### src/rtl/adc_pkg.sv
`default_nettype none
// ============================================================================
// Module      : adc_pkg
// Description : Shared widths, SPI sampler FSM state type and the
//               offset-binary to two's-complement helper.
// Revision    : 1.0 - initial release
// ============================================================================
package adc_pkg;

  localparam int SAMPLE_W = 12;  // ADC data bits
  localparam int FRAME_W  = 16;  // SPI bits per conversion frame
  localparam int LEAD_W   = 4;   // leading zeros ahead of the data

  typedef enum logic [2:0] {
    IDLE  = 3'd0,
    SETUP = 3'd1,
    SHIFT = 3'd2,
    HOLD  = 3'd3,
    DONE  = 3'd4
  } adc_state_t;

  // Mid-scale code 0x800 maps to zero; only the MSB needs inverting.
  function automatic logic signed [SAMPLE_W-1:0] ob2tc(input logic [SAMPLE_W-1:0] code);
    return {~code[SAMPLE_W-1], code[SAMPLE_W-2:0]};
  endfunction

endpackage : adc_pkg
`default_nettype wire

### src/rtl/adc_spi_sampler_if.sv
`default_nettype none
// ============================================================================
// Module      : adc_spi_sampler_if
// Description : ADC serial pins, sample output and status of the sampler.
//               slave = the sampler itself, master = its environment.
// Revision    : 1.0 - initial release
// ============================================================================
interface adc_spi_sampler_if;
  import adc_pkg::*;

  logic                       en;
  logic                       adc_sdo;
  logic                       adc_cs_n;
  logic                       adc_sclk;
  logic signed [SAMPLE_W-1:0] dout;
  logic                       pls20k;
  logic                       busy;
  logic                       frm_err;

  modport slave (
    input  en, adc_sdo,
    output adc_cs_n, adc_sclk, dout, pls20k, busy, frm_err
  );

  modport master (
    output en, adc_sdo,
    input  adc_cs_n, adc_sclk, dout, pls20k, busy, frm_err
  );

endinterface : adc_spi_sampler_if
`default_nettype wire

### src/rtl/adc_tick_gen.sv
`default_nettype none
// ============================================================================
// Module      : adc_tick_gen
// Description : Free-running 0..PERIOD-1 counter with a one-cycle tick on
//               the last count. Usable for any rate strobe.
// Revision    : 1.0 - initial release
// ============================================================================
module adc_tick_gen #(
  parameter int PERIOD = 2500
) (
  input  wire logic clk,
  input  wire logic rst,
  output logic      tick
);

  localparam int                 c_CNT_W = (PERIOD > 1) ? $clog2(PERIOD) : 1;
  localparam logic [c_CNT_W-1:0] c_LAST  = c_CNT_W'(PERIOD - 1);

  logic [c_CNT_W-1:0] r_cnt;

  // Period counter, wraps on the last count irrespective of any enable.
  always_ff @(posedge clk or negedge rst) begin
    if (!rst)                r_cnt <= '0;
    else if (r_cnt == c_LAST) r_cnt <= '0;
    else                     r_cnt <= r_cnt + 1'b1;
  end

  assign tick = (r_cnt == c_LAST);

endmodule : adc_tick_gen
`default_nettype wire

### src/rtl/adc_spi_sampler.sv
`default_nettype none
// ============================================================================
// Module      : adc_spi_sampler
// Description : Generates the sample tick, reads a 16-bit AD7476-style frame
//               over SPI (CPOL=1, sampled on SCLK rising) and presents a
//               signed 12-bit sample with a PLS_W-cycle strobe.
//               Optional macro ADC_FRAME_CHECK_EN: frames with non-zero
//               leading bits keep the previous sample and set sticky frm_err.
// Revision    : 1.0 - initial release
// ============================================================================
module adc_spi_sampler
  import adc_pkg::*;
#(
  parameter int CLK_HZ   = 50000000,
  parameter int FS_HZ    = 20000,
  parameter int SCLK_DIV = 4,
  parameter int PLS_W    = 4
) (
  input  wire logic         clk,
  input  wire logic         rst,
  adc_spi_sampler_if.slave  bus
);

  localparam int c_PERIOD  = CLK_HZ / FS_HZ;
  localparam int c_LATENCY = 4 + 2 * FRAME_W * SCLK_DIV;
  localparam int c_DIV_W   = $clog2(SCLK_DIV + 1);
  localparam int c_HALF_W  = $clog2(2 * FRAME_W);

  localparam logic [c_DIV_W-1:0]  c_DIV_LAST  = c_DIV_W'(SCLK_DIV - 1);
  localparam logic [c_HALF_W-1:0] c_HALF_LAST = c_HALF_W'(2 * FRAME_W - 1);
  localparam logic [3:0]          c_PLS_LAST  = 4'(PLS_W - 1);

  // A tick may never land while a frame or its strobe is still running.
  if (c_PERIOD <= c_LATENCY + PLS_W) begin : g_period_chk
    $error("adc_spi_sampler: sample period too short for one frame plus strobe");
  end
  if (PLS_W < 1 || PLS_W > 15) begin : g_pls_chk
    $error("adc_spi_sampler: PLS_W must lie in 1..15");
  end

  adc_state_t                 r_state;
  adc_state_t                 w_state_nxt;
  logic                       w_tick;
  logic                       r_setup;
  logic [c_DIV_W-1:0]         r_div;
  logic [c_HALF_W-1:0]        r_half;
  logic                       w_div_last;
  logic                       w_last_half;
  logic [FRAME_W-1:0]         r_raw;
  logic                       r_cs_n;
  logic                       r_sclk;
  logic                       r_busy;
  logic                       r_pls;
  logic [3:0]                 r_pls_cnt;
  logic signed [SAMPLE_W-1:0] r_dout;
  logic                       w_cs_n_nxt;
  logic                       w_busy_nxt;
  logic                       w_load;
  logic                       w_lead_ok;

  adc_tick_gen #(
    .PERIOD (c_PERIOD)
  ) u_tick (
    .clk  (clk),
    .rst  (rst),
    .tick (w_tick)
  );

  assign w_div_last  = (r_div == c_DIV_LAST);
  assign w_last_half = (r_half == c_HALF_LAST);

  // FSM state register.
  always_ff @(posedge clk or negedge rst) begin
    if (!rst) r_state <= IDLE;
    else      r_state <= w_state_nxt;
  end

  // FSM next-state: en is only looked at on the period tick.
  always_comb begin
    w_state_nxt = r_state;
    unique case (r_state)
      IDLE:    if (w_tick && bus.en)           w_state_nxt = SETUP;
      SETUP:   if (r_setup)                    w_state_nxt = SHIFT;
      SHIFT:   if (w_div_last && w_last_half)  w_state_nxt = HOLD;
      HOLD:                                    w_state_nxt = DONE;
      DONE:                                    w_state_nxt = IDLE;
      default:                                 w_state_nxt = IDLE;
    endcase
  end

  // FSM outputs, decoded from the next state so the pins come straight from flops.
  always_comb begin
    w_cs_n_nxt = !((w_state_nxt == SETUP) || (w_state_nxt == SHIFT));
    w_busy_nxt = (w_state_nxt == SETUP) || (w_state_nxt == SHIFT) || (w_state_nxt == HOLD);
    w_load     = (w_state_nxt == DONE);
  end

  // Chip select and busy flops.
  always_ff @(posedge clk or negedge rst) begin
    if (!rst) begin
      r_cs_n <= 1'b1;
      r_busy <= 1'b0;
    end else begin
      r_cs_n <= w_cs_n_nxt;
      r_busy <= w_busy_nxt;
    end
  end

  // Setup delay flag and SCLK half-period / half-count timers.
  always_ff @(posedge clk or negedge rst) begin
    if (!rst) begin
      r_setup <= 1'b0;
      r_div   <= '0;
      r_half  <= '0;
    end else begin
      r_setup <= (r_state == SETUP);
      if (r_state != SHIFT) begin
        r_div  <= '0;
        r_half <= '0;
      end else if (w_div_last) begin
        r_div  <= '0;
        r_half <= r_half + 1'b1;
      end else begin
        r_div  <= r_div + 1'b1;
      end
    end
  end

  // SCLK idles high, starts each frame with a low half and toggles every SCLK_DIV cycles.
  always_ff @(posedge clk or negedge rst) begin
    if (!rst)                      r_sclk <= 1'b1;
    else if (w_state_nxt != SHIFT) r_sclk <= 1'b1;
    else if (r_state != SHIFT)     r_sclk <= 1'b0;
    else if (w_div_last)           r_sclk <= ~r_sclk;
  end

  // Capture SDO MSB first on the cycle SCLK rises.
  always_ff @(posedge clk or negedge rst) begin
    if (!rst)
      r_raw <= '0;
    else if ((r_state == SHIFT) && w_div_last && !r_sclk)
      r_raw <= {r_raw[FRAME_W-2:0], bus.adc_sdo};
  end

`ifdef ADC_FRAME_CHECK_EN
  logic r_frm_err;

  assign w_lead_ok = (r_raw[FRAME_W-1 -: LEAD_W] == '0);

  // Sticky frame error, cleared only by reset.
  always_ff @(posedge clk or negedge rst) begin
    if (!rst)                    r_frm_err <= 1'b0;
    else if (w_load && !w_lead_ok) r_frm_err <= 1'b1;
  end

  assign bus.frm_err = r_frm_err;
`else
  logic w_unused_lead;

  assign w_lead_ok     = 1'b1;
  assign w_unused_lead = |r_raw[FRAME_W-1 -: LEAD_W];
  assign bus.frm_err   = 1'b0;
`endif

  // Sample register and strobe: both change on entry to DONE, strobe width counter saturates.
  always_ff @(posedge clk or negedge rst) begin
    if (!rst) begin
      r_dout    <= '0;
      r_pls     <= 1'b0;
      r_pls_cnt <= '0;
    end else if (w_load) begin
      r_pls     <= 1'b1;
      r_pls_cnt <= c_PLS_LAST;
      if (w_lead_ok) r_dout <= ob2tc(r_raw[SAMPLE_W-1:0]);
    end else if (r_pls) begin
      if (r_pls_cnt == '0) r_pls     <= 1'b0;
      else                 r_pls_cnt <= r_pls_cnt - 1'b1;
    end
  end

  assign bus.adc_cs_n = r_cs_n;
  assign bus.adc_sclk = r_sclk;
  assign bus.busy     = r_busy;
  assign bus.dout     = r_dout;
  assign bus.pls20k   = r_pls;

endmodule : adc_spi_sampler
`default_nettype wire

### src/flat_wrapper.sv
// flat-port wrapper written by rule: the top's interface ports become plain ports
module adc_spi_sampler_flat import adc_pkg::*;
#(
  parameter int CLK_HZ   = 50000000,
  parameter int FS_HZ    = 20000,
  parameter int SCLK_DIV = 4,
  parameter int PLS_W    = 4
)
  (clk, rst, bus_en, bus_adc_sdo, bus_adc_cs_n, bus_adc_sclk, bus_dout, bus_pls20k, bus_busy, bus_frm_err);
  adc_spi_sampler_if bus_i ();
  input  wire logic clk;
  input  wire logic rst;
  input wire logic [$bits(bus_i.en)-1:0] bus_en;
  input wire logic [$bits(bus_i.adc_sdo)-1:0] bus_adc_sdo;
  output wire logic [$bits(bus_i.adc_cs_n)-1:0] bus_adc_cs_n;
  output wire logic [$bits(bus_i.adc_sclk)-1:0] bus_adc_sclk;
  output wire logic [$bits(bus_i.dout)-1:0] bus_dout;
  output wire logic [$bits(bus_i.pls20k)-1:0] bus_pls20k;
  output wire logic [$bits(bus_i.busy)-1:0] bus_busy;
  output wire logic [$bits(bus_i.frm_err)-1:0] bus_frm_err;
  assign bus_i.en = bus_en;
  assign bus_i.adc_sdo = bus_adc_sdo;
  assign bus_adc_cs_n = bus_i.adc_cs_n;
  assign bus_adc_sclk = bus_i.adc_sclk;
  assign bus_dout = bus_i.dout;
  assign bus_pls20k = bus_i.pls20k;
  assign bus_busy = bus_i.busy;
  assign bus_frm_err = bus_i.frm_err;
  adc_spi_sampler #(.CLK_HZ(CLK_HZ), .FS_HZ(FS_HZ), .SCLK_DIV(SCLK_DIV), .PLS_W(PLS_W)) u_core (.clk(clk), .rst(rst), .bus(bus_i));
endmodule
### config.mk
export PLATFORM = asap7
export DESIGN_NAME = adc_spi_sampler_flat
export DESIGN_NICKNAME = d
export VERILOG_FILES = /design/src/rtl/adc_pkg.sv /design/src/rtl/adc_spi_sampler_if.sv /design/src/rtl/adc_tick_gen.sv /design/src/rtl/adc_spi_sampler.sv /design/src/flat_wrapper.sv
export SDC_FILE = /design/constraint.sdc
export NUM_CORES = 1
export LEC_CHECK = 0
export ABC_AREA = 1
export BUFFER_PORTS_ARGS = -buffer_cell BUFx2_ASAP7_75t_R
export CAP_MARGIN = 20
export CORE_MARGIN = 1
export CORE_UTILIZATION = 45
export CORNER = BC
export CTS_CLUSTER_SIZE = 25
export DETAILED_ROUTE_END_ITERATION = 7
export SLEW_MARGIN = 30
export SYNTH_ARGS = -nofsm -noshare
export SYNTH_HDL_FRONTEND = slang
export SYNTH_SLANG_ARGS = --single-unit
### constraint.sdc
# times in ps, capacitances in fF
create_clock -name clk -period 345 [get_ports clk]
set_clock_uncertainty 20 [all_clocks]
set_input_delay 51.75 -clock clk [delete_from_list [all_inputs] [get_ports clk]]
set_output_delay 51.75 -clock clk [all_outputs]
set_load 5 [all_outputs]
======== Word level (Yosys, flattened, before mapping) ========
Cells that the tools add are included.
storage, ports and cells
  register bits ........................... 56
  logic and storage cells ................. 63
operators by class
  add/sub/neg operators ................... 4
  equality and inequality tests ........... 13
  muxes and demuxes ....................... 18
  bitwise gates (word level) .............. 2
  reductions and logical operators ........ 14
operators with widths
  cell                   number
  $eq 3x2->1 const B     5
  $mux 3                 5
  $add 12x1->12 const B  1
  $eq 12x12->1 const B   1
  $mux 12                1
  $mux 4                 3
  $pmux 3 s4             1
  $mux 5                 2
  $eq 3x1->1 const B     2
  $mux 1                 6
  $ne 3x2->1 const B     2
  $add 5x1->5 const B    1
  $eq 5x5->1 const B     1
  $logic_and 1x1->1      4
  $logic_not 4->1        1
  $reduce_bool 2->1      2
  $sub 4x1->4 const B    1
  $add 3x1->3 const B    1
  $eq 3x3->1 const B     1
  $logic_not 3->1        1
  $reduce_bool 3->1      1
  $logic_not 1->1        2
  $logic_or 1x1->1       2
  $ne 2x1->1 const B     1
  2 further kinds        3

======== Depth between registers and ports, before layout ========
Gate-level depths: netlist of the first run.
  depth in word-level cells ............... 7
  mapped depth ............................ 9
  depth with buffers taken out ............ 8

======== Hierarchy ========
From an unflattened synthesis of the first run, not the netlist that was laid out.
unflattened totals
  cells, all modules ...................... 277
  area, all modules ....................... 41.772 um^2
by module, submodules not included
  module           instances  cells an instance  area each (um^2)  sequential area each (um^2)
  adc_spi_sampler  1          202                30.545            16.680
  adc_tick_gen     1          75                 11.227            4.549

======== Least setup slack after synthesis of the first run ========
OpenSTA, ideal clock, no wires.
  path type ............................... flip-flop to flip-flop
  start ................................... register u_core.r_state[1]
  end ..................................... register u_core.r_raw[10]
  arrival time ............................ 173.6 ps
  required time ........................... 310.4 ps
  path slack .............................. 136.8 ps
  cell stages (with the launch flop) ...... 8
  path buffers ............................ 3
  clock period less this slack ............ 208.2 ps
  path through ............................ DFFASRHQNx1 INVx4 AND3x1 BUFx6f AND3x1 BUFx6f BUFx3 OA21x2
between the ends
  cells in the longest elaborated chain, start to end .. 3
RTL lines
  what                            line                    source
  start: declaration              adc_spi_sampler.sv:41   adc_state_t r_state;
  start signal: assignment        adc_spi_sampler.sv:75   else r_state <= w_state_nxt;
  $eq 3x2->1                      adc_spi_sampler.sv:141  else if ((r_state == SHIFT) && w_div_last && !r_sclk)
  $logic_and 1x1->1 (2 in a row)  adc_spi_sampler.sv:141
  end signal: assignment          adc_spi_sampler.sv:142  r_raw <= {r_raw[FRAME_W-2:0], bus.adc_sdo};
  end: declaration                adc_spi_sampler.sv:49   logic [FRAME_W-1:0] r_raw;
No other way between the ends.
A chain may end at the register's enable or synchronous reset.

======== Worst setup path after layout of the first run ========
  start ................................... register u_core.r_state[1]
  end ..................................... register u_core.r_raw[8]
The elaborated chain is that of the path after synthesis.

==> metrics.cfg, run 1 <==
[clocking]
insertion_delay_ps = 44
cts_inserted_buffers = 5
clock_sinks = 56
ctsRootBufferMaster = BUFx2
cts_max_level = 2
cts_tree = done
path_clk_slew_ps = 34
clock_path_buffers = 2
postCtsSetupBuffers = 0

[logic_synthesis]
synth_area_um2 = 38.2
yosys.area.top_type = DFFASRHQNx1
syn_avg_cell_area_um2 = 0.153
synth_top_area_share_pct = 55.6
yosysMostFrequentCell = DFFASRHQNx1
synthArstFlopShare_pct = 100
synth_flop_cell = DFFASRHQNx1
yosysUniqueCellTypes = 32
yosys_warnings = 1
ys_ff_latch = 56
syn_inst = 249
netlist_top_cells_count = 56 x DFFASRHQNx1, 43 x INVx1, 26 x NOR2x1
yosys-top-cells-area = DFFASRHQNx1 56%, NOR2x1 6.0%, INVx1 4.9%
yosysSeqAreaShare_pct = 55.6

[global_routing]
grt_pass1_vias = 2106
gr-total-overflow = 0
grt_max_degree = 37
grt_first_pass_wirelength_um = 938
grt.total_usage_pct = 5.82

[power_and_ir_drop]
peakVddDrop_mv = 2.00
powerDensity_nw_per_um2 = 6640
power.total_uw = 291
p_leak_uw = 0.0203

[die]
core-area_um2 = 81.8
num_rows = 33
io_pins = 21
die_w_um = 11.2
dieHeight_um = 11.2
die_area_um2 = 126
start_util_pct = 46.6

[drt]
drt_first_iter_violations = 92
m4_length_um = 38
wl_per_cell_um = 1.43
ant_nets = 0
highest_layer = M5
wl_m3_um = 279
vias_per_cell = 5.72
vias = 2237
wl_um = 560
drtPass1Iterations = 2
wl_m2_um = 231
drc = 0

[setup_path]
cp_data_required_time_ps = 355
start_kind = register
cp_slowest_stage_delay_ps = 60
crit_path_cell_trace = INVx4 -> AND3x1 -> AND3x1 -> BUFx3 -> OA21x2
arrival_ps = 244
crit_top_cell = AND3x1
crit_fanout = 24
cpMaxStageDelayCell = DFFASRHQNx1
timing.critical_path.to_type = register
crit_type = reg -> reg
rrSetupSlack_ps = 111

[place]
portBuffers = 19
place_congestion = 0.506
dpl_cell_area_um2 = 43.1
dp_cells = 383
hpwlAfterDp_um = 408

[layout]
fillers = 438
antenna_cells = 0
nets = 329
syn_to_final_growth_pct = 15.0
final_cell_count_no_fill = 391
drive_gt1_share_pct = 17.8
stdcell_area_um2 = 43.9

[timing]
maxSlewHeadroom_pct = 60.9
finalSetupTns_ps = 0
hold_violations = 0
drv_slew = 0
timing.fmax_ghz = 4.28
fin_crit_sh_pct = 67.8
setup_violations = 0
hold-worst-slack_ps = 2.16
post-route-min-period_ps = 234
rsz0062_at_grt = false
worstMarginPinSlew_ps = 125

[min_path]
hold_path.class = in -> async

[status]
outcome = completed

[job]
drv_cap = 0

cell families after synthesis:
family	Yosys count	share of synthesized area (%)
buf+inv	55	8.06
xor+xnor	7	2.94
other cells	2	0.229
flops	56	55.6
simple gates	81	19.9
compound gates	48	13.2
final timing paths:
check | start | to | cells after the start
setup / recovery | u_core.r_state[1]$_DFF_PN0_ | u_core.r_raw[8]$_DFFE_PN0P_ | 5
hold / removal | rst | u_core.r_half[4]$_DFFE_PN0P_ | 1
setup reg to reg | u_core.r_state[1]$_DFF_PN0_ | u_core.r_raw[8]$_DFFE_PN0P_ | 5
hold reg to reg | u_core.u_tick.r_cnt[0]$_DFF_PN0_ | u_core.u_tick.r_cnt[0]$_DFF_PN0_ | 0
max in group asynchronous | rst | u_core.u_tick.r_cnt[8]$_DFF_PN0_ | 2
min in group clk | bus_adc_sdo | u_core.r_raw[0]$_DFFE_PN0P_ | 3
routing by layer:
metal,track usage (%),vias to the layer above
M6,0,0
M2,13.6,1269
M4,1.42,16
M5,1.71,0
M3,11.8,74
M1,-,878
M7,0,-
flip-flops by register name, summed over array words and instances, names as in the netlist:
signal / count
u_core.r_half: 5
u_core.bus.adc_cs_n: 1
u_core.bus.pls20k: 1
u_core.u_tick.r_cnt: 12
u_core.r_setup: 1
u_core.r_state: 3
u_core.r_raw: 12
u_core.bus.busy: 1
u_core.bus.adc_sclk: 1
u_core.r_div: 3
u_core.bus.dout: 12
u_core.r_pls_cnt: 4
report_power, final:
| group | internal [uW] | total (uW) | switching, uW |
|---|---|---|---|
| sequential | 155 | 157 | 1.26 |
| clock | 41.9 | 120 | 77.9 |
| combinational | 2.73 | 15.0 | 12.2 |
| total | 200 | 291 | 91.4 |
worst max-delay path: cells and delay by family, from the launching register on:
family	cells	cell delay (ps)
flops	1	60
simple gates	2	65
buf+inv	2	48
compound gates	1	24
per-stage QoR:
step                      utilization [%]  setup WS [ps]
after global routing                 53.6            104
final                                53.6            111
after global placement               52.7            121
after floorplan                         -            137
after detailed placement             52.7            119
after CTS                            53.6            113
what timing repair did:
action                    in CTS  in global routing
hold endpoints to repair       1                  0
resized for setup              0                  0
hold buffers                   1                  0
area by class of cell:
cell class                      instances  area (um2)  area share [%]
Clock buffer                            6       0.598            1.36
Clock inverter                          1      0.0875           0.199
Inverter                               47        2.14            4.89
Multi-Input combinational cell        136        13.8            31.4
Sequential cell                        56        21.2            48.4
Tap cell                               66        1.92            4.39
Tie cell                               57        2.49            5.68
Timing Repair Buffer                   22        1.63            3.72
placed cells by master, fill, tap and decap left out, types with 6 or more instances in the layout:
cell / instances
OA21x2: 9
NOR2x1: 26
BUFx2: 25
XOR2x2: 6
INVx1: 43
TIEHIx1: 56
NAND2x1: 16
DFFASRHQNx1: 56
AO21x1: 21
AND3x1: 21
Power figures use the tool's default switching activity.
==> inputs of run 2 (changes only) <==
==> constraint.sdc (replaced) <==
# times in ps, capacitances in fF
create_clock -name clk -period 240 [get_ports clk]
set_clock_uncertainty 20 [all_clocks]
set_input_delay 36 -clock clk [delete_from_list [all_inputs] [get_ports clk]]
set_output_delay 36 -clock clk [all_outputs]
set_load 5 [all_outputs]
==> metrics.cfg, run 2 (same netlist as run 1, synthesis figures left out) <==
[place]
portBuffers = 19
hpwlAfterDp_um = 418
place_congestion = 0.516

[drt]
wl_per_cell_um = 1.41
drt_first_iter_violations = 47
drtPass1Iterations = 2
vias_per_cell = 5.75
vias = 2299
wl_um = 565
drc = 0
ant_nets = 0

[die]
io_pins = 21
core-area_um2 = 81.8
die_area_um2 = 126
die_w_um = 11.2
num_rows = 33
start_util_pct = 46.6
dieHeight_um = 11.2

[setup_path]
crit_fanout = 24
arrival_ps = 241
reg2reg_depth = 5
cp_slowest_stage_delay_ps = 61
crit_path_cell_trace = INVx4 -> AND3x1 -> AND3x1 -> BUFx3 -> OA21x2
crit_type = reg -> reg
cpMaxStageDelayCell = DFFASRHQNx1
start_kind = register
cp_data_required_time_ps = 251
timing.critical_path.to_type = register
rrSetupSlack_ps = 10
crit_top_cell = AND3x1

[clocking]
cts_max_level = 2
clock_path_buffers = 2
cts_resized = 0
cts_inserted_buffers = 5
ctsRootBufferMaster = BUFx2
cts_tree = done
path_clk_slew_ps = 35
clock_sinks = 56
insertion_delay_ps = 43

[layout]
nets = 337
antenna_cells = 0
fillers = 473
drive_gt1_share_pct = 20.1
final_cell_mix = 56 x DFFASRHQNx1, 56 x TIEHIx1, 43 x INVx1
syn_to_final_growth_pct = 16.7

[global_routing]
grt.total_usage_pct = 6.00
gr-total-overflow = 0
grt.m3_usage_pct = 11.7
grt_max_degree = 25
use_m4_pct = 1.68
grt_first_pass_wirelength_um = 969
grtUsagem2_pct = 14.4
busiest_layer = M2
grt_pass1_vias = 2158

[timing]
worstMarginPinSlew_ps = 63.9
post-route-min-period_ps = 230
maxSlewHeadroom_pct = 80.0
finalSetupTns_ps = 0
setup_violations = 0
timing.fmax_ghz = 4.35
fin_crit_sh_pct = 95.8
drv_slew = 0
rsz0062_at_grt = false
hold_violations = 0

[power_and_ir_drop]
power.total_uw = 414
peakVddDrop_mv = 2.82
p_leak_uw = 0.0208
powerDensity_nw_per_um2 = 9310

[job]
drv_cap = 0

[status]
outcome = completed

[min_path]
hold_path.class = in -> async

[run 2: what timing repair did]
item	in CTS	in global routing
setup buffers	0	0
endpoints found under the hold margin	19	1
setup endpoints to repair	0	0
hold buffers	5	1
[run 2: where the power goes]
| group | internal (uW) | total, uW | switching (uW) |
|---|---|---|---|
| clock network | 55.8 | 165 | 109 |
| logic | 5.67 | 23.9 | 18.2 |
| registers | 223 | 225 | 1.79 |
| total | 285 | 414 | 130 |
[run 2: layout make-up]
| type | count | area (um2) | area share, % |
|---|---|---|---|
| Tie cell | 57 | 2.49 | 5.60 |
| Timing Repair Buffer | 30 | 2.26 | 5.08 |
| Clock inverter | 1 | 0.0875 | 0.197 |
| Multi-Input combinational cell | 136 | 13.8 | 30.9 |
| Tap cell | 66 | 1.92 | 4.32 |
| Inverter | 47 | 2.14 | 4.81 |
| Sequential cell | 56 | 21.2 | 47.7 |
| Clock buffer | 7 | 0.612 | 1.38 |
[run 2: final timing paths]
check / start / to
min reg2reg: u_core.u_tick.r_cnt[0]$_DFF_PN0_ / u_core.u_tick.r_cnt[0]$_DFF_PN0_
max: u_core.r_state[1]$_DFF_PN0_ / u_core.r_raw[2]$_DFFE_PN0P_
max in group asynchronous: rst / u_core.bus.adc_sclk$_DFFE_PN1P_
min in group clk: bus_adc_sdo / u_core.r_raw[0]$_DFFE_PN0P_
min: rst / u_core.r_state[0]$_DFF_PN0_
max reg2reg: u_core.r_state[1]$_DFF_PN0_ / u_core.r_raw[2]$_DFFE_PN0P_
[run 2: stage by stage]
step / std cells / setup slack [ps] / hold slack [ps] / instance area, um2 / utilization (%)
finish: 400 / 10.0 / 5.39 / 44.5 / 54.4
global route: 400 / 4.15 / 2.79 / 44.5 / 54.4
CTS: 399 / 14.0 / 0.589 / 44.4 / 54.3
detailed placement: 386 / 20.3 / 17.2 / 43.4 / 53.0
global placement: 386 / 24.2 / 16.9 / 43.4 / 53.0
floorplan: 304 / 31.8 / -9.79 / 40.6 / -
[run 2: per-layer routing]
layer	vias up	wire length, um
M1	895	-
M5	0	13
M7	-	0
M6	0	0
M4	15	34
M2	1319	242
M3	70	275
[run 2: critical path, delay by kind of cell, from the launching register on]
family | cells | cell delay, ps
buffers and inverters | 2 | 47
flip-flops | 1 | 61
AO/OA/AOI/OAI | 1 | 24
AND/OR/NAND/NOR | 2 | 58
==> inputs of run 3 (changes only) <==
--- a/config.mk
+++ b/config.mk
@@ -16,4 +16,6 @@
 export SLEW_MARGIN = 30
 export SYNTH_ARGS = -nofsm -noshare
 export SYNTH_HDL_FRONTEND = slang
+export SYNTH_HIERARCHICAL = 1
+export SYNTH_MINIMUM_KEEP_SIZE = 0
 export SYNTH_SLANG_ARGS = --single-unit
==> metrics.cfg, run 3 <==
[setup_path]
rrSetupSlack_ps = 21
crit_fanout = 4
cpMaxStageDelayCell = DFFASRHQNx1
cp_data_required_time_ps = 250
start_kind = register
rr_startpoint = u_core/u_tick/r_cnt[3]$_DFF_PN0_
crit_top_cell = NAND2x1
reg2reg_depth = 9
crit_type = reg -> reg
crit_path_cell_trace = AND2x2 -> AND2x2 -> AND4x2 -> NAND2x1 -> NOR2x1 -> NAND2x1 -> NAND2x1 -> NOR3x1 -> AOI21x1
cp_slowest_stage_delay_ps = 55
arrival_ps = 229
worstReg2RegEnd = u_core/bus.adc_sclk$_DFFE_PN1P_
timing.critical_path.to_type = register

[logic_synthesis]
ys_ff_latch = 56
synth_top_area_share_pct = 50.8
synth_flop_cell = DFFASRHQNx1
yosys-top-cells-area = DFFASRHQNx1 51%, NOR2x1 7.7%, INVx1 4.8%
syn_avg_cell_area_um2 = 0.151
syn_inst = 277
yosysMostFrequentCell = DFFASRHQNx1
yosys.area.top_type = DFFASRHQNx1
netlist_top_cells_count = 56 x DFFASRHQNx1, 46 x INVx1, 37 x NOR2x1
synth_area_um2 = 41.8
synthArstFlopShare_pct = 100
yosysUniqueCellTypes = 33
yosysSeqAreaShare_pct = 50.8
yosys_warnings = 34

[die]
dieHeight_um = 11.6
num_rows = 35
start_util_pct = 46.2
core-area_um2 = 90.3
io_pins = 21
die_area_um2 = 135
die_w_um = 11.6

[timing]
hold_violations = 0
worstMarginPinSlew_ps = 95.8
finalSetupTns_ps = 0
post-route-min-period_ps = 219
maxSlewHeadroom_pct = 70.1
timing.fmax_ghz = 4.56
drv_slew = 0
fin_crit_sh_pct = 91.3
rsz0062_at_grt = false
setup_violations = 0

[min_path]
min-delay-start = bus_adc_sdo
hold_end = u_core/r_raw[0]$_DFFE_PN0P_
hold_path.class = in -> reg
hold_path_depth = 4

[drt]
wl_um = 602
vias = 2426
drt_first_iter_violations = 16
wl_per_cell_um = 1.37
vias_per_cell = 5.51
drc = 0
drtPass1Iterations = 2
ant_nets = 0

[power_and_ir_drop]
clock_power_share_pct = 42.6
p_int_uw = 294
seqPwrFrac_pct = 51.9
powerDensity_nw_per_um2 = 8780
power_switching_uw = 139
combPwrFrac_pct = 5.5
peakVddDrop_mv = 3.27
p_leak_uw = 0.0244
swShare_pct = 32.1

[global_routing]
busiest_layer = M2
grt.m3_usage_pct = 12.1
use_m4_pct = 1.68
grt.total_usage_pct = 5.78
grt_max_degree = 29
gr-total-overflow = 0
grtUsagem2_pct = 13.1
grt_pass1_vias = 2247
grt_first_pass_wirelength_um = 1020

[clocking]
clock_path_buffers = 2
cts_inserted_buffers = 5
ctsRootBufferMaster = BUFx2
cts_resized = 0
cts_max_level = 2
cts_tree = done
path_clk_slew_ps = 37
clock_sinks = 56
insertion_delay_ps = 45

[layout]
multi_input_area_um2 = 17.5
final_cell_mix = 56 x DFFASRHQNx1, 56 x TIEHIx1, 46 x INVx1
antenna_cells = 0
stdcell_area_um2 = 49.4
syn_to_final_growth_pct = 18.2
seq_area_um2 = 21.2
drive_gt1_share_pct = 25.7
fillers = 515
nets = 373

[job]
drv_cap = 0

[place]
place_congestion = 0.529
portBuffers = 19
hpwlAfterDp_um = 443
dpl_cell_area_um2 = 48.1

[status]
outcome = completed

run 3: layout make-up:
type / count / share of cell area (%)
tap: 70 / 4.13
tie: 57 / 5.05
multi-input combinational: 162 / 35.5
clock inverter: 2 / 0.413
clock buffer: 6 / 1.21
inverter: 49 / 4.49
sequential: 56 / 43.0
timing repair buffer: 38 / 6.23
run 3: logic make-up (layout without fill, tap and decap cells):
kind of cell,Yosys count,count (layout),share of synthesized area (%)
AND/OR/NAND/NOR,108,108,27.4
flip-flops,56,56,50.8
buffers and inverters,56,95,6.91
AO/OA/AOI/OAI,45,45,11.1
XOR/XNOR,9,9,3.49
other,3,57,0.314
run 3: stage by stage:
| step | hold slack (ps) | cells | worst slack, ps | util, % | power, uW |
|---|---|---|---|---|---|
| 6_report | 3.12 | 440 | 20.8 | 54.7 | 434 |
| 5_1_grt | 0.296 | 440 | 12.9 | 54.7 | 450 |
| 4_1_cts | 0.210 | 439 | 20.6 | 54.6 | 437 |
| 3_5_place_dp | 21.8 | 426 | 27.4 | 53.3 | 254 |
| 3_3_place_gp | 21.3 | 426 | 28.3 | 53.3 | 254 |
| 2_1_floorplan | -9.79 | 331 | 22.6 | - | 244 |
run 3: worst max-delay path by stage:
stage	depth (start not counted)	slack, ps	from	to
final	9	21	u_core/u_tick/r_cnt[3]$_DFF_PN0_	u_core/bus.adc_sclk$_DFFE_PN1P_
after global routing	9	13	u_core/u_tick/r_cnt[11]$_DFF_PN0_	u_core/bus.adc_sclk$_DFFE_PN1P_
after CTS	9	21	u_core/u_tick/r_cnt[3]$_DFF_PN0_	u_core/bus.adc_sclk$_DFFE_PN1P_
after detailed placement	9	27	u_core/u_tick/r_cnt[3]$_DFF_PN0_	u_core/bus.busy$_DFF_PN0_
after global placement	9	28	u_core/u_tick/r_cnt[3]$_DFF_PN0_	u_core/bus.busy$_DFF_PN0_
after floorplan	9	23	u_core/u_tick/r_cnt[4]$_DFF_PN0_	u_core/bus.busy$_DFF_PN0_
run 3: what timing repair did:
item | 4_1_cts | 5_1_grt
setup buffers | 0 | 0
hold buffers | 5 | 1
hold endpoints to repair | 29 | 2
run 3: power groups by stage:
stage,clock (uW),combinational [uW],sequential (uW)
3_5_place_dp,0,21.6,232
6_report,185,23.9,225
3_3_place_gp,0,21.6,232
2_1_floorplan,0,12.6,232
4_1_cts,189,23.5,225
5_1_grt,198,25.9,225
run 3: worst max-delay path, delay by kind of cell (launching register included):
kind,cells,cell delay (ps)
compound gates,1,11
simple gates,8,118
flops,1,55
run 3: layer usage:
layer / vias to the layer above / wire length [um]
M7: - / 0
M6: 0 / 0
M5: 0 / 17
M4: 19 / 30
M3: 76 / 302
M2: 1359 / 252
M1: 972 / -
